<file path="src/rtl/feistel_dec.sv">
// Iterative decryption engine for the 8-bit toy Feistel cipher.
// One inverse round every two cycles: registered S lookup (SUB), then mix/swap (MIX).
module feistel_dec #(
    parameter int ROUNDS = 4
) (
    input  logic        ck,
    input  logic        rst,
    input  logic        start,
    output logic        in_ready,
    input  logic [7:0]  ct,
    input  logic [15:0] key,
    output logic        out_valid,
    input  logic        out_ready,
    output logic [7:0]  pt
);

    localparam int IW = (ROUNDS > 1) ? $clog2(ROUNDS) : 1;
    localparam logic [IW-1:0] LAST_IDX = IW'(ROUNDS - 1);

    typedef enum logic [1:0] {
        S_IDLE = 2'd0,
        S_SUB  = 2'd1,
        S_MIX  = 2'd2,
        S_DONE = 2'd3
    } state_t;

    state_t        r_state;
    state_t        w_next;

    logic [3:0]    r_l;
    logic [3:0]    r_r;
    logic [15:0]   r_key;
    logic [IW-1:0] r_idx;
    logic [3:0]    r_s;
    logic [7:0]    r_pt;

    logic [1:0]    w_kidx;
    logic [3:0]    w_subkey;
    logic [3:0]    w_sin;
    logic [3:0]    w_sout;
    logic          w_last;

    // DES S1, restricted to the four columns reachable from a 4-bit input:
    // row = {x[0], x[3]}, column = {x[1], x[2]}.
    function automatic logic [3:0] sbox(input logic [3:0] x);
        logic [1:0] row;
        logic [1:0] col;
        logic [3:0] y;
        row = {x[0], x[3]};
        col = {x[1], x[2]};
        y   = 4'd0;
        case ({row, col})
            4'b00_00: y = 4'd14;
            4'b00_01: y = 4'd4;
            4'b00_10: y = 4'd13;
            4'b00_11: y = 4'd1;
            4'b01_00: y = 4'd0;
            4'b01_01: y = 4'd15;
            4'b01_10: y = 4'd7;
            4'b01_11: y = 4'd4;
            4'b10_00: y = 4'd4;
            4'b10_01: y = 4'd1;
            4'b10_10: y = 4'd14;
            4'b10_11: y = 4'd8;
            4'b11_00: y = 4'd15;
            4'b11_01: y = 4'd12;
            4'b11_10: y = 4'd8;
            4'b11_11: y = 4'd2;
            default:  y = 4'd0;
        endcase
        return y;
    endfunction

    assign w_kidx   = 2'(r_idx);
    assign w_subkey = r_key[{w_kidx, 2'b00} +: 4];
    assign w_sin    = r_l ^ w_subkey;
    assign w_sout   = sbox(w_sin);
    assign w_last   = (r_idx == '0);

    always_ff @(posedge ck or posedge rst) begin
        if (rst) begin
            r_state <= S_IDLE;
        end else begin
            r_state <= w_next;
        end
    end

    always_comb begin
        w_next = r_state;
        case (r_state)
            S_IDLE:  if (start)     w_next = S_SUB;
            S_SUB:                  w_next = S_MIX;
            S_MIX:   w_next = w_last ? S_DONE : S_SUB;
            S_DONE:  if (out_ready) w_next = S_IDLE;
            default:                w_next = S_IDLE;
        endcase
    end

    always_comb begin
        in_ready  = 1'b0;
        out_valid = 1'b0;
        case (r_state)
            S_IDLE:  in_ready  = 1'b1;
            S_DONE:  out_valid = 1'b1;
            default: ;
        endcase
    end

    assign pt = r_pt;

    // The result is captured on the final MIX so pt never shows intermediate rounds.
    always_ff @(posedge ck or posedge rst) begin
        if (rst) begin
            r_l   <= 4'd0;
            r_r   <= 4'd0;
            r_key <= 16'd0;
            r_idx <= '0;
            r_s   <= 4'd0;
            r_pt  <= 8'd0;
        end else begin
            case (r_state)
                S_IDLE: begin
                    if (start) begin
                        r_l   <= ct[7:4];
                        r_r   <= ct[3:0];
                        r_key <= key;
                        r_idx <= LAST_IDX;
                    end
                end
                S_SUB: begin
                    r_s <= w_sout;
                end
                S_MIX: begin
                    r_l <= r_r ^ r_s;
                    r_r <= r_l;
                    if (w_last) begin
                        r_pt <= {r_r ^ r_s, r_l};
                    end else begin
                        r_idx <= r_idx - 1'b1;
                    end
                end
                default: ;
            endcase
        end
    end

endmodule
</file>
<file path="config.mk">
export PLATFORM = asap7
export DESIGN_NAME = feistel_dec
export DESIGN_NICKNAME = d
export VERILOG_FILES = /design/src/rtl/feistel_dec.sv
export SDC_FILE = /design/constraint.sdc
export NUM_CORES = 1
export LEC_CHECK = 0
export ABC_AREA = 1
export BUFFER_PORTS_ARGS = -buffer_cell BUFx3_ASAP7_75t_R
export CELL_PAD_IN_SITES_DETAIL_PLACEMENT = 0
export CELL_PAD_IN_SITES_GLOBAL_PLACEMENT = 2
export CORE_MARGIN = 2.5
export CORE_UTILIZATION = 39
export CORNER = WC
export CTS_BUF_LIST = BUFx4_ASAP7_75t_R
export CTS_CLUSTER_SIZE = 25
export DETAILED_ROUTE_END_ITERATION = 10
export PLACE_DENSITY_LB_ADDON = 0.08
export SETUP_SLACK_MARGIN = 20.0
export SYNTH_ARGS = -nofsm -noshare
export SYNTH_HDL_FRONTEND = slang
export SYNTH_SLANG_ARGS = --single-unit
export TNS_END_PERCENT = 5
</file>
<file path="constraint.sdc">
# times in ps, capacitances in fF
create_clock -name ck -period 542 [get_ports ck]
set_input_delay 135.5 -clock ck [delete_from_list [all_inputs] [get_ports ck]]
set_output_delay 135.5 -clock ck [all_outputs]
set_load 1 [all_outputs]
</file>
==> results.md <==
* Die Ht at roughly 15 um
* Total power after layout at 0.000511 W
* Clock Sinks at 40
* Clock Path Buffers at 2
* Reg clk slew, reported paths at 36 ps
* Avg Cell Area, Syn at about 0.14 sq um
* Area after DPL at around 43 sq um
* Share of post-route cells with drive strength above 1 at 22.9%
* Buffers on Ports at 37
* H-tree levels at 2
* Hold Vio Cnt, Final at 0
* DR WL/cell at roughly 1.7 um
* CP endpoint kind: register
* PnR worst setup slack at 78.1 ps
* Post-Route WL at 725 um
* Worst slack, placed at between 80 and 90 ps
* Sequential cell area at 15.2 sq um
* CP Cell Sequence: BUFx2, NAND2x1, INVx1, NOR2x1, OAI21x1, NAND2x2, NAND2x1, NAND2x1, AOI21x1, OAI21x1
* Bufs and invs on worst path at 2
* Commonest non-fill, non-tap cell in the layout: NOR2x1
* Worst Max-Slew Pin Slew at between 150 and 200 ps
* # hold bufs at CTS at 0
* Mapped Cells at 268
* Net Sw Frac at a little under half
* Syn Std Cell Area at 36.2 sq um
* CORE AREA at 87.7 sq um
* Comb pwr share at 63.4%
* Initial Utilization at 41.3%
* Die W at around 15 um
* Seq/Total Area, Yosys at between 40% and 50%
* Cell Count, Final, Fillers Out at 417
* Fin crit share at roughly 86%
* IO Count at 38
* Setup_tns at 0 ps
* Post-route antenna net violation count at 0
* CP required at 593 ps
* Max cap viols at 0
* Largest net degree at the start of global routing at 28
* Slew HR at 41.2%
* TritonRoute pass-1 iters at 2
* Post-route minimum period at 464 ps
* Critical Path AT at 515 ps
* Peak supply drop at 2.39 mV
* Seq pwr share at 29.0%
* Final setup fails at 0
* Most frequent cells in the layout: 47 x NOR2x1, 43 x AO21x1, 40 x DFFASRHQNx1, 40 x TIEHIx1, 39 x BUFx3
* CP delay by family, top: simple AND/OR/NAND/NOR gates
* First-pass GRT wire length at 1180 um
* Startpoint Class: register
* Hpwl dp at 596 um
* #FFs+latches synth at 40
* Post-CTS setup buffers at 0
* Total GRT Usage at 4.28%
* Vias in the first global route at 2325
* Cell mode on critical path: NAND2x1
* Netlist cell types at 27
* Fin. max-slew vios at 0
* Total global routing overflow at 0
* # DRC at 0
* Warnings, synthesis at 1
* Max Clk Rate at 2160 MHz
* CTS tree: done
* Final Wtd Congestion at 0.543
* Num CTS Buffers at 5
* Placed Cells incl. Taps at 409
* FP Rows at 34
* Worst stage delay on the critical path at roughly 110 ps
* CP Max Fanout at 12
* Die ar. at 214 sq um
* Static Leakage at 383 nW
* Total power per unit cell area at around 12000 mW/mm^2
* Final nets at 376
* Area growth syn-to-layout at 20.0%
* Fillers at around 530
* CTS resizes at 0
* Status: finished clean
* Internal power at 0.000271 W
* # diodes at 0
* Routed vias/inst at about 5.8
* Clock Power Share at 7.5%
* Setup Skew at 5.31 ps
* Vias post-DR at roughly 2400
* P_sw at 0.000239 W
* CP max stage cell: DFFASRHQNx1
* Footprint of the multi-input gates at 18.2 sq um
* Clk Tree Root Cell: BUFx4
* Clock latency on the worst-skew pair at 80 ps
* Crit Path Class: reg2reg
* Type of the worst min-delay path: in2reg
* Final Cell Area at around 43 sq um
* Setup repair after global routing missed its margin: false
* Initial drt markers at 78
## state kept, by name, summed over array words and instances, names as in the netlist
register / cells
r_key: 16
pt: 8
r_l: 4
r_r: 4
r_s: 4
r_idx: 2
r_state: 2
## kinds of logic after synthesis
kind of cell / synth area share [%]
flops: 41.9
xor+xnor: 3.10
simple gates: 22.4
other cells: 0.121
buf+inv: 7.81
compound gates: 24.7
## metrics by stage
stage	utilization, %	hold WS [ps]
final	49.6	78.3
after CTS	49.6	76.6
after global placement	48.7	96.4
after floorplan	-	90.1
after global routing	49.6	75.0
after detailed placement	48.7	96.2
## worst register-to-register path, stage delays in order, from the launching register on
cell and delay, ps:
DFFASRHQNx1 113, BUFx2 68, NAND2x1 42, INVx1 21, NOR2x1 26, OAI21x1 24, NAND2x2 40, NAND2x1 33
NAND2x1 29, AOI21x1 20, OAI21x1 21
## cells in the mapped netlist
cell type    number  area share [%]
NOR2x1           47              11
AO21x1           43              10
DFFASRHQNx1      40              42
INVx1            29             3.5
OAI21x1          26             8.4
NAND2x1          17             4.1
AOI21x1          12             3.9
AND3x1            7             1.7
BUFx2             6             1.2
AND2x2            5             1.2
AO32x1            4             1.3
INVx2             4            0.64
NAND2x2           4             1.6
XNOR2x2           4             1.8
XOR2x2            3             1.3
BUFx3             2            0.48
BUFx6f            2            0.81
NAND3x1           2            0.89
NOR2x2            2            0.81
OR2x2             2            0.48
AOI22x1           1            0.40
BUFx10            1            0.56
INVx3             1            0.20
INVx8             1            0.40
OAI22x1           1            0.40
OR3x1             1            0.24
TIEHIx1           1            0.12
## power groups by stage
stage	Sequential (W)	Combinational, W	Clock, W
floorplan	0.000145	0.000288	0
global placement	0.000151	0.000325	0
detailed placement	0.000151	0.000326	0
CTS	0.000149	0.000327	0.0000400
global route	0.000152	0.000344	0.0000414
finish	0.000148	0.000324	0.0000385
## path summary, 6_finish.rpt
check / start / endpoint / slack, ps / depth (start not counted)
setup / recovery: r_idx[0] / r_s[1] / 78 / 10
hold / removal: key[2] / r_key[2] / 78 / 2
setup reg to reg: r_idx[0] / r_s[1] / 78 / 10
hold reg to reg: r_l[3] / r_l[3] / 94 / 1
max in group asynchronous: rst / r_idx[0] / 322 / 3
min in group asynchronous: rst / r_key[2] / 91 / 2
## layer usage
layer / vias up / wire (um) / track usage, % / share of wire [%]
M7: - / 0 / 0 / 0
M6: 0 / 0 / 0 / 0
M5: 0 / 34 / 1.43 / 4.7
M4: 29 / 47 / 1.44 / 6.5
M3: 91 / 334 / 8.03 / 46
M2: 1326 / 308 / 9.96 / 42
M1: 983 / - / - / -
## layout make-up
class                      instances  area share, %
clock buffer                       6           1.41
clock inverter                     2          0.302
inverter                          35           3.99
multi-input combinational        181           41.8
sequential                        40           34.9
tap                               68           4.56
tie                               40           4.02
timing repair buffer              45           9.02
(Power assumes the default switching activity.)
